==> config.mk <==
export PLATFORM = ihp-sg13g2
export DESIGN_NAME = t35_gpio_chk_capture
export DESIGN_NICKNAME = d
export VERILOG_FILES = /design/src/rtl/t35_gpio_checker_capture.sv
export SDC_FILE = /design/constraint.sdc
export NUM_CORES = 1
export LEC_CHECK = 0
export ABC_AREA = 1
export BUFFER_PORTS_ARGS = -buffer_cell sg13g2_buf_2
export CORE_AREA = 20 20 83 86
export DETAILED_ROUTE_END_ITERATION = 16
export DIE_AREA = 0 0 103 106
export PLACE_DENSITY_LB_ADDON = 0.2
export SKIP_LAST_GASP = 1
export SLEW_MARGIN = 10
export SYNTH_ARGS = -nofsm -noshare
export SYNTH_HDL_FRONTEND = slang
export SYNTH_SLANG_ARGS = --single-unit
==> constraint.sdc <==
create_clock -name i_clk -period 0.8 [get_ports i_clk]
set_input_delay 0.12 -clock i_clk [delete_from_list [all_inputs] [get_ports i_clk]]
set_output_delay 0.12 -clock i_clk [all_outputs]
set_load 0.005 [all_outputs]
==> src/rtl/t35_gpio_checker_capture.sv <==
// Per-bank input capture: one register, or a two-flop synchronizer when
// T35_GPIO_CHK_SYNC_EN is defined (for cables from an asynchronous source).
module t35_gpio_chk_capture #(
  parameter int W = 8
) (
  input  logic         i_clk,
  input  logic         i_rst_n,
  input  logic [W-1:0] i_d,
  output logic [W-1:0] o_q
);
`ifdef T35_GPIO_CHK_SYNC_EN
  logic [W-1:0] r_meta;
  logic [W-1:0] r_sync;

  always_ff @(posedge i_clk) begin
    if (!i_rst_n) begin
      r_meta <= '0;
      r_sync <= '0;
    end else begin
      r_meta <= i_d;
      r_sync <= r_meta;
    end
  end

  assign o_q = r_sync;
`else
  logic [W-1:0] r_cap;

  always_ff @(posedge i_clk) begin
    if (!i_rst_n) r_cap <= '0;
    else          r_cap <= i_d;
  end

  assign o_q = r_cap;
`endif
endmodule

==> flow_summary.yaml <==
synthesis:
  synth_warnings: 1
  ys_types: 5
  ys_seq_elements: 8
  syn-cell-area_um2: 504
  syn_inst: 25
  ys_seq_area_share_pct: 77.7
  synth_area_per_cell_um2: 20.2
drt:
  metal4_wirelength_um: 0
  drt_first_pass_iters: 4
  drt-metal2-wl_um: 567
  final_antenna_net_count: 0
  metal3_length_um: 479
  wirelength_mm: 1.05
  drc: 0
  viasPerCell: 3.31
  drt-initial-drc-count: 2
  wire_per_inst_um: 20.1
  via_count: 172
worst_setup_path:
  path_cells: "buf_2"
  cp_max_fo: 1
  cp_data_required_time_ns: 0.68
  crit_path_start_kind: "flip-flop"
  cp.arrival_ns: 0.41
  cp_top_family: "flip-flops"
  max_stage_delay_ns: 0.18
  path_class: "flip-flop to primary output"
  crit_slowest_cell: "dfrbpq_1"
  path_buf_inv: 1
  endpoint_kind: "primary output"
timing:
  worst_slew_pin_slew_ns: 0.0969
  rsz0062_at_grt: "false"
  period_share_pct: 66.1
  setup_violations: 0
  hold_viol: 0
  drv_slew: 0
  maxSlewHeadroom_pct: 96.1
  fanout_violations: 0
  fin_crit_ns: 0.529
  fin_ws_ns: 0.271
  clock.fmax_mhz: 1890
  setup_tns_ns: 0
global_route:
  grt_util_all_layers_pct: 1.50
  grt-ovfl-total: 0
  grt_pass1_wl_mm: 1.43
  first_global_vias: 178
  grt_max_degree: 9
  antenna_found_initial: 0
job:
  cap_violations: 0
power:
  p_per_area_nw_per_um2: 1050
  power_mw: 0.772
  ir_worst_vdd_mv: 2.92
  cellLeakagePower_nw: 190
floorplanning:
  dieHeight_um: 106
  tapCellCount: 0
  start_util_pct: 13.4
  die_w_um: 103
  num_rows: 16
  die_area_um2: 10900
  core-area_um2: 3770
  io_pins: 18
status:
  status: "completed"
worst_hold_path:
  min_to: "o_q[6]$_SDFF_PN0_"
  worstHoldPathType: "primary input to flip-flop"
  hold_path_depth: 3
  hold_start: "i_d[6]"
clocking:
  htree_num_levels: 1
  cts_num_sinks: 8
  tritoncts: "built"
  cts_resized: 0
  cts_setup_buffers: 0
  ctsLongestPathBuffers: 2
  hold_buffers: 0
  cts_root_buf: "buf_2"
  cts.clk_slew.worst_paths_ns: 0.05
  cts_inserted_buffers: 3
final_layout:
  num-nets-final: 64
  syn_to_final_growth_pct: 46.0
  largest_reg_flops: 8
  n_fill_cell: 287
  post-route-util_pct: 19.5
  layout-drive-gt1-share_pct: 40.4
  diodes: 0
placed_design:
  port_buffers: 17
  dpl.hpwl_um: 839
  pre_cts_ws_ns: 0.339
  gp_congestion: 0.490
-- synth_stat cells --
master    number  share of area [%]
nand2_2        1                2.2
tiehi          1                1.4
nand2_1        7                 10
inv_1          8                8.6
dfrbpq_1       8                 78
-- worst max path at each step --
stage	from	end	slack (ns)	cells past startpoint
finish	o_q[6]$_SDFF_PN0_	o_q[6]	0.27	1
global route	o_q[6]$_SDFF_PN0_	o_q[6]	0.23	1
CTS	o_q[6]$_SDFF_PN0_	o_q[6]	0.26	1
detailed placement	i_rst_n	o_q[1]$_SDFF_PN0_	0.34	3
global placement	i_rst_n	o_q[3]$_SDFF_PN0_	0.34	3
floorplan	i_d[0]	o_q[0]$_SDFF_PN0_	0.51	2
-- cell families (layout without fill, tap and decap cells) --
kind of cell           after synthesis  after routing  synth area share (%)
other                                1              8                  1.44
AND/OR/NAND/NOR                      8              8                  12.2
flip-flops                           8              8                  77.7
buffers and inverters                8             28                  8.63
-- placed cells by master, fill, tap and decap left out --
master and instances:
buf_2 20, inv_1 8, dfrbpq_1 8, nand2_2 1, tiehi 8, nand2_1 7
-- final cells by class --
cell class	instances	area (µm²)	area share [%]
flip-flops and latches	8	392	53.2
repair buffers	17	154	20.9
inverters	8	43.5	5.91
tie cells	8	58.1	7.88
multi-input cells	8	61.7	8.37
clock buffers	3	27.2	3.69
-- per-stage QoR --
stage	instances	cell area (µm²)	hold slack, ns
CTS	52	737	0.0878
finish	52	737	0.0947
global route	52	737	0.0869
global placement	49	709	0.261
floorplan	32	555	0.193
detailed placement	49	709	0.261
-- power by group --
part / total, mW / internal (mW) / switching [mW]
logic: 0.0457 / 0.0250 / 0.0207
clock network: 0.167 / 0.0744 / 0.0923
registers: 0.560 / 0.557 / 0.00238
-- layer usage --
layer | vias up | GRT usage [%] | share of wire, %
Metal2 | 52 | 3.72 | 54
Metal3 | 0 | 2.47 | 46
Metal1 | 120 | - | -
Metal4 | 0 | 0 | 0
Metal5 | - | 0 | 0
Note: power is estimated with default switching activity, not from simulation.
